`config.mk`:
```
export PLATFORM = ihp-sg13g2
export DESIGN_NAME = attack_board_parser
export DESIGN_NICKNAME = d
export VERILOG_FILES = /design/src/rtl/attack_board_parser_pkg.sv /design/src/rtl/attack_board_parser_classify.sv /design/src/rtl/attack_board_parser.sv
export SDC_FILE = /design/constraint.sdc
export NUM_CORES = 1
export LEC_CHECK = 0
export ABC_AREA = 1
export BUFFER_PORTS_ARGS = -buffer_cell sg13g2_buf_2
export CAP_MARGIN = 10
export CELL_PAD_IN_SITES_DETAIL_PLACEMENT = 0
export CELL_PAD_IN_SITES_GLOBAL_PLACEMENT = 1
export CORE_MARGIN = 25
export CORE_UTILIZATION = 38
export DETAILED_ROUTE_END_ITERATION = 8
export PLACE_DENSITY = 0.73
export SKIP_LAST_GASP = 1
export SLEW_MARGIN = 40
export SYNTH_ARGS = -nofsm -noshare
export SYNTH_HDL_FRONTEND = slang
export SYNTH_SLANG_ARGS = --single-unit
export TNS_END_PERCENT = 20
```
`constraint.sdc`:
```
create_clock -name clk -period 1.9 [get_ports clk]
set_input_delay 0.095 -clock clk [delete_from_list [all_inputs] [get_ports clk]]
set_output_delay 0.095 -clock clk [all_outputs]
set_load 0.05 [all_outputs]
```
`src/rtl/attack_board_parser_pkg.sv`:
```
// Shared constants, parser state enum and a character helper for the board-text blocks.
// Shared by the attack-display blocks and the board-text parsers.
package attack_board_parser_pkg;

  localparam logic [7:0] CHAR_SPACE = 8'h20;
  localparam logic [7:0] CHAR_CR    = 8'h0D;
  localparam logic [7:0] CHAR_LF    = 8'h0A;
  localparam logic [7:0] CHAR_TAB   = 8'h09;

  localparam int SIDE_WIDTH    = 8;
  localparam int BOARD_SQUARES = 64;

  typedef enum logic [1:0] {
    IDLE = 2'd0,
    RECV = 2'd1,
    DONE = 2'd2,
    ERR  = 2'd3
  } parse_state_t;

  function automatic logic [7:0] to_lower(input logic [7:0] c);
    return ((c >= 8'h41) && (c <= 8'h5A)) ? (c + 8'h20) : c;
  endfunction

endpackage

```
`src/rtl/attack_board_parser_classify.sv`:
```
// Combinational byte classifier: set square, clear square, whitespace or illegal.
// Zero latency; no flow control of its own.
module attack_char_classify
  import attack_board_parser_pkg::*;
#(
  parameter logic [7:0] SET_CHAR   = 8'h58,
  parameter logic [7:0] CLEAR_CHAR = 8'h2E,
  parameter bit         CASE_FOLD  = 1'b1
) (
  input  logic [7:0] ch,
  output logic       is_set,
  output logic       is_clear,
  output logic       is_space,
  output logic       is_illegal
);

  localparam logic [7:0] SET_LOWER = to_lower(SET_CHAR);

  always_comb begin
    is_set     = (ch == SET_CHAR) || (CASE_FOLD && (ch == SET_LOWER));
    // Set wins if the two parameters were ever configured to overlap.
    is_clear   = (ch == CLEAR_CHAR) && !is_set;
    is_space   = (ch == CHAR_SPACE) || (ch == CHAR_CR) ||
                 (ch == CHAR_LF)    || (ch == CHAR_TAB);
    is_illegal = !(is_set || is_clear || is_space);
  end

endmodule

```
`src/rtl/attack_board_parser.sv`:
```
// Rebuilds a 64-bit attack bitboard from its printed text form (first square = bit 56).
// Optional ATTACK_BOARD_POPCOUNT_EN adds attack_count; stalls input for one cycle in DONE/ERR.
module attack_board_parser
  import attack_board_parser_pkg::*;
#(
  parameter logic [7:0] SET_CHAR   = 8'h58,
  parameter logic [7:0] CLEAR_CHAR = 8'h2E,
  parameter bit         CASE_FOLD  = 1'b1
) (
  input  logic        clk,
  input  logic        reset,
  input  logic [7:0]  char_in,
  input  logic        char_valid,
  output logic        char_ready,
  output logic [63:0] bitboard,
  output logic        bitboard_valid,
  output logic        parse_error,
`ifdef ATTACK_BOARD_POPCOUNT_EN
  output logic [6:0]  attack_count,
`endif
  output logic        busy
);

  parse_state_t state, state_nxt;
  logic [63:0]  shadow, shadow_nxt;
  logic [5:0]   index, row_start;
  logic [2:0]   col;
  logic         is_set, is_clear, is_space, is_illegal;
  logic         accept, is_square, last_square;

  attack_char_classify #(
    .SET_CHAR   (SET_CHAR),
    .CLEAR_CHAR (CLEAR_CHAR),
    .CASE_FOLD  (CASE_FOLD)
  ) u_classify (
    .ch         (char_in),
    .is_set     (is_set),
    .is_clear   (is_clear),
    .is_space   (is_space),
    .is_illegal (is_illegal)
  );

  assign char_ready     = !reset && ((state == IDLE) || (state == RECV));
  assign accept         = char_valid && char_ready;
  assign is_square      = is_set || is_clear;
  // The 64th square is the last column of the bottom rank.
  assign last_square    = (row_start == 6'd0) && (col == 3'(SIDE_WIDTH - 1));
  assign bitboard_valid = (state == DONE);
  assign parse_error    = (state == ERR);
  assign busy           = (state == RECV);

  always_comb begin
    shadow_nxt        = shadow;
    shadow_nxt[index] = is_set;
  end

  always_comb begin
    state_nxt = state;
    case (state)
      IDLE: if (accept) begin
        if (is_illegal)     state_nxt = ERR;
        else if (is_square) state_nxt = RECV;
      end
      RECV: if (accept) begin
        if (is_illegal)                    state_nxt = ERR;
        else if (is_square && last_square) state_nxt = DONE;
      end
      DONE:    state_nxt = IDLE;
      ERR:     state_nxt = IDLE;
      default: state_nxt = IDLE;
    endcase
  end

`ifdef ATTACK_BOARD_POPCOUNT_EN
  logic [6:0] set_count;
`endif

  always_ff @(posedge clk) begin
    if (reset) begin
      state     <= IDLE;
      shadow    <= '0;
      bitboard  <= '0;
      index     <= 6'(BOARD_SQUARES - SIDE_WIDTH);
      row_start <= 6'(BOARD_SQUARES - SIDE_WIDTH);
      col       <= '0;
`ifdef ATTACK_BOARD_POPCOUNT_EN
      set_count    <= '0;
      attack_count <= '0;
`endif
    end else begin
      state <= state_nxt;
      if ((state == DONE) || (state == ERR)) begin
        shadow    <= '0;
        index     <= 6'(BOARD_SQUARES - SIDE_WIDTH);
        row_start <= 6'(BOARD_SQUARES - SIDE_WIDTH);
        col       <= '0;
`ifdef ATTACK_BOARD_POPCOUNT_EN
        set_count <= '0;
`endif
      end else if (accept && is_square) begin
        shadow <= shadow_nxt;
        if (col == 3'(SIDE_WIDTH - 1)) begin
          col       <= '0;
          row_start <= row_start - 6'(SIDE_WIDTH);
          index     <= row_start - 6'(SIDE_WIDTH);
        end else begin
          col   <= col + 3'd1;
          index <= index + 6'd1;
        end
`ifdef ATTACK_BOARD_POPCOUNT_EN
        set_count <= set_count + {6'd0, is_set};
`endif
        // Publish on the final square so bitboard is already valid while bitboard_valid is high.
        if (last_square) begin
          bitboard <= shadow_nxt;
`ifdef ATTACK_BOARD_POPCOUNT_EN
          attack_count <= set_count + {6'd0, is_set};
`endif
        end
      end
    end
  end

endmodule

```
; ---- After elaboration in Yosys (flattened, before gate mapping)
; Index checks and enable logic that the tools add are counted.
[classes]
add_sub_neg = 3
order_cmp = 2
n_eq_ne = 15
mux = 12
bitwise = 1
reduce_logical = 24
[op_table]
columns = cell, n
row1 = $bwmux 64, 1
row2 = $eq 8x4->1 const B, 3
row3 = $eq 8x6->1 const B, 2
row4 = $eq 8x7->1 const B, 2
row5 = $mux 2, 6
row6 = $logic_or 1x1->1, 8
row7 = $logic_and 1x1->1, 7
row8 = $lt 6x7->1 const B, 1
row9 = $add 6x1->6 const B, 1
row10 = $demux 1 s6, 1
row11 = $ge 6x1->1 const B, 1
row12 = $logic_not 6->1, 1
row13 = $mux 6, 1
row14 = $ne 3x3->1 const B, 2
row15 = $pmux 2 s3, 1
row16 = $sub 6x4->6 const B, 1
row17 = $eq 2x2->1 const B, 2
row18 = $reduce_and 4->1, 1
row19 = $reduce_or 2->1, 2
row20 = $add 3x1->3 const B, 1
row21 = $eq 3x3->1 const B, 1
row22 = $mux 3, 1
row23 = $reduce_and 3->1, 1
row24 = $eq 2x1->1 const B, 1
row25 = 7 further kinds, 8
[word_totals]
register_bits = 145
in_bits = 11
out_inout_bits = 68
elab_cells = 63

; ---- Longest topological paths before layout
; Gate-level depths: netlist (run 1).
[logic_depth]
word_depth = 10
ltp_mapped = 12

; ---- Modules after synthesis
; A second synthesis (run 1) with hierarchy kept.
[hier_totals]
hier_cells = 962
area_unflattened_um2 = 13695.1
[by_module_without_submodules]
columns = module, instances, cells_each, area_per_inst_um2
row1 = attack_board_parser, 1, 928, 13422.9
row2 = attack_char_classify, 1, 34, 272.2

; ---- Least setup slack after synthesis (run 1)
; Ideal clock, no wire load.
[synth_path]
kind = register to register
startpoint = register state[1]
endpoint = register bitboard[0]
arrival_ns = 0.957
required_ns = 1.774
slack_ns = 0.817
stages_incl_launch_ff = 12
n_path_buf = 3
synth_period_minus_slack_ns = 1.083
path_cell_list = dfrbpq_1 -> nor2_2 -> buf_8 -> inv_8 -> nor2_1 -> inv_1 -> nor2_2 -> nand2_1 -> buf_4 -> buf_4 -> nand2_1 -> a21oi_1
[synth_between]
elab_chain_cells = 6
[synth_rtl]
columns = item, line
row1 = "start, declared", attack_board_parser.sv:24  ; parse_state_t state, state_nxt;
row2 = "start signal, assigned", attack_board_parser.sv:91  ; state <= state_nxt;
row3 = $eq 2x1->1 or $logic_not 2->1 (tied branches), attack_board_parser.sv:43  ; assign char_ready = !reset && ((state == IDLE) || (state == RECV));
row4 = $logic_or 1x1->1, attack_board_parser.sv:43
row5 = $logic_and 1x1->1, attack_board_parser.sv:43
row6 = $logic_and 1x1->1, attack_board_parser.sv:44  ; assign accept = char_valid && char_ready;
row7 = $logic_and 1x1->1, attack_board_parser.sv:100  ; end else if (accept && is_square) begin
row8 = $reduce_and 3->1 (no line) *, --
row9 = "end signal, assigned", attack_board_parser.sv:115  ; bitboard <= shadow_nxt;
row10 = "end, declared", attack_board_parser.sv:15  ; output logic [63:0] bitboard,
; Every way passes the cells marked *; elsewhere a longest branch is shown, timed or not.
; A chain may end at the register's enable or synchronous reset.

; ---- Worst setup path after layout (run 1)
[layout_path]
startpoint = register col[0]
endpoint = register bitboard[25]
[layout_between]
elab_chain_cells = 3
[layout_rtl]
columns = item, line
row1 = "start, declared", attack_board_parser.sv:27  ; logic [2:0] col;
row2 = "start signal, assigned", attack_board_parser.sv:107  ; col <= col + 3'd1;
row3 = $eq 3x3->1, attack_board_parser.sv:47  ; assign last_square = (row_start == 6'd0) && (col == 3'(SIDE_WIDTH - 1));
row4 = $logic_and 1x1->1, attack_board_parser.sv:47
row5 = $reduce_and 3->1 (no line), --
; No other way between the ends.

==> flow_summary.toml, run 1 <==
[worst_setup_path]
cp-start-kind = "flip-flop"
end_kind = "flip-flop"
max_stage_delay_ps = 290
path_cells = "nand3_1 -> nor2_1 -> buf_1 -> buf_1 -> buf_1 -> nand3_1 -> a21oi_1"
cp_max_fo = 8
critPathSlowestCell = "nor2_1"
crit_path_frequent_cell = "buf_1"
cp_data_required_time_ps = 2150
path_class = "reg -> reg"
cp.arrival_ps = 1840

[power_and_ir_drop]
combPwrFrac = 0.022
power_density_nw_per_um2 = 465.7
irDropWorstVdd_mv = 15.12
power_frac_seq = 0.516
p_leak_uw = 1.193
pwr-share-clk = 0.461
switchingPower_uw = 1231
p_int_uw = 6602
swShare = 0.1572

[logic_synthesis]
ys_ff_latch = 142
synthCells = 933
syn_area_per_cell_um2 = 14.56
syn_area_um2 = 13580
synth_xor_area_frac = 0.002137
synthSimpleGateAreaFrac = 0.2009
synth_cell_types = 23
yosys.area.top_type = "dfrbpq_1"
ys_seq_area_frac = 0.5122
synth_top_cells_by_area = "dfrbpq_1 (51%), a21oi_1 (9.2%), o21ai_1 (9.0%)"
yosys.area.top_type_share = 0.5122
synth_comb_area_leader = "simple AND/OR/NAND/NOR gates"
post_synth_mux_area_share = 0
synth_warnings = 1
synth_compound_area_frac = 0.1817

[die]
dieWidth_um = 239.1
initial_core_util = 0.3897
dieArea_um2 = 57150
taps = 0
die_height_um = 239.1
coreArea_um2 = 34850
pin_count = 79
rows = 49

[status]
violations = "fanout limit"
outcome = "finished with violations"

[cts]
cts_root_buffer = "buf_8"
clk_latency_ps = 370
cts.clk_slew.worst_paths_ps = 30
cts_max_path_buffers = 3
cts_buffers = 49
cts_sinks = 142
cts_resized = 0
cts_tree = "done"
cts_max_level = 5

[sta]
drv_fanout = 1
tns_ps = 0
hold_viol = 0
skew_ps = 4.893
fmax_mhz = 627.6
slew_headroom = 0.8101
final_max_slew_viol_count = 0
fin_crit_ps = 1593
min_period_over_period = 0.8386
rsz0062_at_grt = "no"
setup_viol = 0
worst-slew-pin-transition_ps = 476.1

[placement]
port_buffers = 78
place.gp.congestion = 0.4980
post-dp-hpwl_um = 21170

[route]
wire_per_inst_um = 22.24
viasPerCell = 5.313
vias = 6615
wl_metal4_um = 471
firstDrtPassIters = 4
ant_nets = 0
dr.first_iter.drc_count = 331
wl_metal3_um = 13370
wirelength_um = 27690
top_layer = "Metal4"
wl_metal2_um = 13850
remaining_drc_errors = 0

[cells_and_area]
utilization = 0.4828
area.growth.synth_to_final_pct = 23.87
diodes = 0
fin_nets = 1244
final_common_cell = "nand2_1"
drive_gt1_frac = 0.1197
final_cell_mix = "nand2_1 (164), dfrbpq_1 (142), tiehi (142)"
nFillCells = 2140

[global_routing]
antenna_found_initial = 0
grt_pass1_wl_um = 43500
first_global_vias = 6946
grt_start_max_net_pins = 17
grt-ovfl-total = 0
grt_usage = 0.06488

[flow_run]
max_cap_viol_count = 0

[worst_hold_path]
hp-class = "in -> reg"
flip-flops by register name, indices dropped and copies added, names as in the netlist:
name / count
bitboard: 64
shadow: 64
index: 6
col: 3
row_start: 3
state: 2
cells by family (layout without fill, tap and decap cells):
family	after synthesis	in the layout
buf+inv	170	341
compound gates	272	272
xor+xnor	2	2
flops	142	142
other cells	1	142
simple gates	346	346
worst max-delay path: cells and delay by family, from the launching register on:
family	cells	cell delay (ps)
simple gates	3	650
buf+inv	3	540
flops	1	200
compound gates	1	80
synth_stat cells (all sizes together):
cell and n:
nand3 89, a21oi 138, nand2 167, inv 100
tiehi 1, nor2 76, nor2b 4, nand4 1
xnor2 2, dfrbpq 142, nor3 6, buf 70
and2 1, nand2b 2, o21ai 134
through the flow:
stage / hold WS (ps) / setup slack [ps] / instance area, um^2 / total power [uW] / std cells
floorplan: 204.9 / 816.7 / 14610 / 4204 / 1074
global placement: 268.2 / 266.1 / 15230 / 4246 / 1181
detailed placement: 279.3 / 266.1 / 15230 / 4247 / 1181
CTS: 100.6 / 299.2 / 16820 / 7884 / 1245
global route: 125.7 / 108.6 / 16820 / 8064 / 1245
finish: 110.1 / 306.7 / 16820 / 7835 / 1245
power groups by stage:
stage / logic (uW) / clock network [uW] / registers, uW
final: 174 / 3620 / 4050
after global routing: 200 / 3820 / 4040
after CTS: 171 / 3670 / 4040
after detailed placement: 169 / 0 / 4080
after global placement: 168 / 0 / 4080
after floorplan: 127 / 0 / 4080
area by class of cell:
cell class	instances	area (um^2)	share of cell area
Tie cell	142	1031	0.06125
Inverter	100	577.0	0.03429
Clock buffer	49	1504	0.08940
Multi-Input combinational cell	620	5225	0.3106
Timing Repair Buffer	178	1455	0.08649
Clock inverter	14	76.20	0.004529
Sequential cell	142	6956	0.4135
path summary, 6_finish.rpt:
path | start | end | slack (ps) | cells after the start
worst max-delay path | col[0] | bitboard[25] | 310 | 7
worst min-delay path | char_valid | state[0] | 110 | 7
worst max register to register | col[0] | bitboard[25] | 310 | 7
worst min register to register | shadow[0] | shadow[0] | 280 | 2
routing by layer:
metal | GRT usage | vias to the layer above
Metal1 | - | 3635
Metal2 | 0.1473 | 2905
Metal3 | 0.1136 | 75
Metal4 | 0.001952 | 0
Metal5 | 0 | -
repair_timing:
action | in CTS | in global routing
hold buffers | 1 | 0
endpoints found under the hold margin | 4 | 0
setup buffers | 0 | 0
Power figures use the tool's default switching activity.
==> run 2, diff against run 1 <==
--- a/config.mk
+++ b/config.mk
@@ -13,7 +13,7 @@
 export CORE_MARGIN = 25
 export CORE_UTILIZATION = 38
 export DETAILED_ROUTE_END_ITERATION = 8
-export PLACE_DENSITY = 0.73
+export PLACE_DENSITY = 0.76
 export SKIP_LAST_GASP = 1
 export SLEW_MARGIN = 40
 export SYNTH_ARGS = -nofsm -noshare
==> constraint.sdc (replaced) <==
create_clock -name clk -period 1.3 [get_ports clk]
set_input_delay 0.065 -clock clk [delete_from_list [all_inputs] [get_ports clk]]
set_output_delay 0.065 -clock clk [all_outputs]
set_load 0.05 [all_outputs]
==> run 2 against run 1 <==
Effect of this change: the run still ends with fanout limit unresolved; sequential power grew 46%; critical path depth is 2 lower; global-route usage grew 0.095 points; final cell count increased by 4.0%; critical path type is now reg -> out; highest routed layer is now Metal5.
==> flow_summary.toml, run 2 (same netlist as run 1, synthesis figures left out) <==
[sta]
rsz0062_at_grt = "yes"
slew_headroom = 0.9228
tns_ps = 0
setup_slack_ps = 59.66
setup_viol = 0
worst-slew-pin-transition_ps = 193.5
final_max_slew_viol_count = 0
hold_viol = 0
fin_crit_ps = 1240
min_period_over_period = 0.9541
fmax_mhz = 806.2
drv_fanout = 1
skew_ps = 7.782

[status]
violations = "fanout limit"
outcome = "finished with violations"

[route]
wl_metal3_um = 13420
wire_per_inst_um = 21.88
dr.first_iter.drc_count = 320
wl_metal2_um = 14550
wirelength_um = 28330
top_layer = "Metal5"
firstDrtPassIters = 6
viasPerCell = 5.276
ant_nets = 0
remaining_drc_errors = 0
wl_metal4_um = 355
vias = 6832

[power_and_ir_drop]
irDropWorstVdd_mv = 22.54
power_density_nw_per_um2 = 648.3
p_total_uw = 11480
p_leak_uw = 1.161

[placement]
post-dp-hpwl_um = 21710
port_buffers = 78
pre_cts_ws_ps = -16.59
placed_cells = 1223
place.gp.congestion = 0.5045

[cts]
cts.clk_slew.worst_paths_ps = 30
cts_sinks = 142
cts_buffers = 49
cts_root_buffer = "buf_8"
cts_max_path_buffers = 3
cts_max_level = 5
clk_latency_ps = 370
cts_tree = "done"

[global_routing]
first_global_vias = 7131
grt_usage = 0.06583
grt-ovfl-total = 0
grt_start_max_net_pins = 17
antenna_found_initial = 0
grt_pass1_wl_um = 44680

[cells_and_area]
nFillCells = 2077
top_regs = "bitboard: 64 flops, shadow: 64 flops, index: 6 flops"
seq_area_um2 = 6960
drive_gt1_frac = 0.1799
fin_nets = 1294
final_common_cell = "nand2_1"
fin_cells = 1295
multi_input_area_um2 = 5265
final_cell_mix = "nand2_1 (163), tiehi (142), dfrbpq_1 (140)"
utilization = 0.5083
area.growth.synth_to_final_pct = 30.43
diodes = 0

[worst_setup_path]
cp_max_fo = 7
cp-start-kind = "flip-flop"
path_cells = "nor2_2 -> buf_8 -> buf_2 -> buf_8 -> buf_4"
path_class = "reg -> out"
max_stage_delay_ps = 180
crit_buf_inv = 4
cp.arrival_ps = 1180
critPathSlowestCell = "dfrbpq_2"
crit_path_frequent_cell = "buf_8"
end_kind = "output port"
crit_family = "buffers and inverters"
cp_data_required_time_ps = 1240

[die]
taps = 0
rows = 49
dieWidth_um = 239.1
die_height_um = 239.1
dieArea_um2 = 57150
coreArea_um2 = 34850
pin_count = 79
initial_core_util = 0.3897

[flow_run]
max_cap_viol_count = 0

[worst_hold_path]
hp-class = "in -> reg"
-- run 2: cell types whose count changed in the layout (fill, tap and decap cells not counted), sizes merged --
cell and delta:
dlygate4sd3 -1, buf +51
-- run 2: through the flow --
step	area [um^2]	hold slack, ps
after floorplan	14610	174.9
after global placement	15840	275.5
after detailed placement	15840	279.4
after CTS	17460	19.80
after global routing	17720	17.91
final	17720	19.55
-- run 2: final cells by class --
type / count / area share
flip-flops and latches: 142 / 0.3929
multi-input cells: 620 / 0.2972
repair buffers: 228 / 0.1293
clock buffers: 49 / 0.08490
tie cells: 142 / 0.05817
inverters: 100 / 0.03329
clock inverters: 14 / 0.004302
-- run 2: what timing repair did --
action,4_1_cts,5_1_grt
pin swaps,1,19
hold buffers,0,0
gates resized for setup,8,47
setup buffers,0,9
gates cloned,0,0
setup endpoints to repair,19,122
-- run 2: power by group --
part / internal (uW) / switching (uW)
clock network: 3680 / 1620
registers: 5910 / 4.54
logic: 76.3 / 197
-- run 2: worst paths after layout --
kind,start,endpoint,slack [ps],cells after the start
max,state[1],char_ready,60,5
min,reset,shadow[59],20,5
max reg2reg,state[1],bitboard[63],70,11
min reg2reg,shadow[2],shadow[2],280,2
-- run 2: routing by layer --
metal | GRT usage | up-vias
Metal5 | 0 | -
Metal4 | 0 | 2
Metal3 | 0.1138 | 68
Metal2 | 0.1531 | 3020
Metal1 | - | 3742
-- run 2: worst reg2reg max path: stages (launching register included) --
cell and delay [ps]:
dfrbpq_2 180, nor2_2 140, inv_8 40, nor2_2 50, inv_1 50, nor2_2 80
buf_8 110, nand2_2 120, buf_2 130, buf_4 100, nand2_1 50, a21oi_1 60
==> run 3, diff against run 2 <==
--- a/config.mk
+++ b/config.mk
@@ -13,7 +13,7 @@
 export CORE_MARGIN = 25
 export CORE_UTILIZATION = 38
 export DETAILED_ROUTE_END_ITERATION = 8
-export PLACE_DENSITY = 0.76
+export PLACE_DENSITY = 0.78
 export SKIP_LAST_GASP = 1
 export SLEW_MARGIN = 40
 export SYNTH_ARGS = -nofsm -noshare
==> run 3 against run 2 <==
Effect of this change: the flow still finishes with violations (fanout limit); via count down 0.45%; hold slack better by 8.2 ps; maximum frequency increased by 1.3%; core utilization is 0.47 points higher; final cell count is 0.77% higher; global-route usage down 0.27 points; total power is 0.39% lower; critical path depth is 1 lower; setup slack better by 16 ps; highest routed layer unchanged.
==> flow_summary.toml, run 3 (same netlist as run 1, synthesis figures left out) <==
[global_routing]
grt-ovfl-total = 0
antenna_found_initial = 0
grt_start_max_net_pins = 17
grt_usage = 0.06309
grt_pass1_wl_um = 43010
first_global_vias = 7122

[cells_and_area]
fin_nets = 1304
area.growth.synth_to_final_pct = 31.65
drive_gt1_frac = 0.1808
diodes = 0
final_cell_mix = "nand2_1 (162), tiehi (142), dfrbpq_1 (141)"
final_common_cell = "nand2_1"
top_regs = "bitboard: 64 flops, shadow: 64 flops, index: 6 flops"

[route]
vias = 6801
wire_per_inst_um = 20.76
wl_metal3_um = 12930
top_layer = "Metal5"
wl_metal4_um = 530
ant_nets = 0
wirelength_um = 27090
dr.first_iter.drc_count = 251
viasPerCell = 5.211
wl_metal2_um = 13620
firstDrtPassIters = 5
remaining_drc_errors = 0

[worst_setup_path]
cp.arrival_ps = 1160
cp_max_fo = 8
ff2ff_path_depth = 10
path_class = "reg -> out"
cp_data_required_time_ps = 1240
crit-reg2reg-capture = "bitboard[29]"
end_kind = "output port"
cp-startpoint = "state[1]"
r2r-start = "index[1]"
cp-start-kind = "flip-flop"
rrSetupSlack_ps = 90

[sta]
min_period_over_period = 0.9422
worst-slew-pin-transition_ps = 185.3
skew_ps = 11.35
fmax_mhz = 816.4
slew_headroom = 0.9261
drv_fanout = 1
final_max_slew_viol_count = 0
rsz0062_at_grt = "yes"
setup_viol = 0
fin_crit_ps = 1225
tns_ps = 0
hold_viol = 0
setup_slack_ps = 75.17

[cts]
clk_latency_ps = 370
cts_buffers = 49
ctsHoldBuffers = 0
cts_max_path_buffers = 3
cts_root_buffer = "buf_8"
cts_max_level = 5
cts_tree = "done"
cts.clk_slew.worst_paths_ps = 30
cts_sinks = 142

[flow_run]
max_cap_viol_count = 0

[placement]
place.gp.congestion = 0.5060
post-dp-hpwl_um = 20750
pre_cts_ws_ps = -16.33
port_buffers = 78

[die]
dieArea_um2 = 57150
taps = 0
die_height_um = 239.1
rows = 49
coreArea_um2 = 34850
initial_core_util = 0.3897
dieWidth_um = 239.1
pin_count = 79

[status]
outcome = "finished with violations"
violations = "fanout limit"

[power_and_ir_drop]
power_density_nw_per_um2 = 639.7
p_leak_uw = 1.151
power_frac_seq = 0.517
p_int_uw = 9659
combPwrFrac = 0.023
swShare = 0.1555
pwr-share-clk = 0.460
irDropWorstVdd_mv = 17.01
switchingPower_uw = 1779

[worst_hold_path]
min-delay-start = "reset"
hold_end = "bitboard[43]"
hp-class = "in -> reg"
hold_depth = 3
run 3: cell types whose count changed in the layout (fill, tap and decap cells not counted), sizes merged:
cell | previous run | this run
buf | 277 | 287
run 3: critical path, cell delays in order (launching register included):
cell and delay (ps):
dfrbpq_1 180, nor2_2 120, buf_2 170, buf_2 160, buf_4 160
run 3: layout make-up:
type / instances / area (um^2)
fill: 2071 / 16970
clock inverter: 14 / 76.20
clock buffer: 49 / 1504
tie: 142 / 1031
sequential: 142 / 6958
inverter: 100 / 589.7
timing repair buffer: 238 / 2468
multi-input combinational: 620 / 5255
run 3: how the worst max path moves through the flow:
stage | to | slack [ps] | depth (start not counted)
global placement | bitboard[42] | 8 | 8
CTS | bitboard[44] | 6 | 10
floorplan | bitboard[0] | 220 | 11
detailed placement | bitboard[44] | -20 | 8
finish | char_ready | 80 | 4
global route | bitboard[22] | -30 | 8
run 3: through the flow:
stage	hold WS, ps	util	power (uW)	instance area [um^2]	instances
floorplan	174.9	-	6145	14610	1074
global placement	275.7	0.4598	6213	16020	1228
detailed placement	279.4	0.4598	6215	16020	1228
CTS	10.91	0.5053	11500	17610	1291
global route	17.19	0.5131	11780	17880	1305
finish	27.72	0.5131	11440	17880	1305
run 3: repair_timing:
action,CTS,global route
resized for setup,2,40
pin swaps,0,12
setup endpoints to repair,46,125
setup buffers,0,14
run 3: routing by layer:
| layer | up-vias | track usage |
|---|---|---|
| Metal4 | 2 | 0.0006755 |
| Metal2 | 2949 | 0.1422 |
| Metal3 | 84 | 0.1122 |
| Metal1 | 3766 | - |
| Metal5 | - | 0 |
run 3: power by group through the flow:
stage / Sequential (uW) / Combinational, uW / Clock (uW)
2_1_floorplan: 5960 / 186 / 0
3_5_place_dp: 5960 / 255 / 0
3_3_place_gp: 5960 / 253 / 0
5_1_grt: 5910 / 305 / 5570
4_1_cts: 5910 / 257 / 5330
6_report: 5910 / 266 / 5260
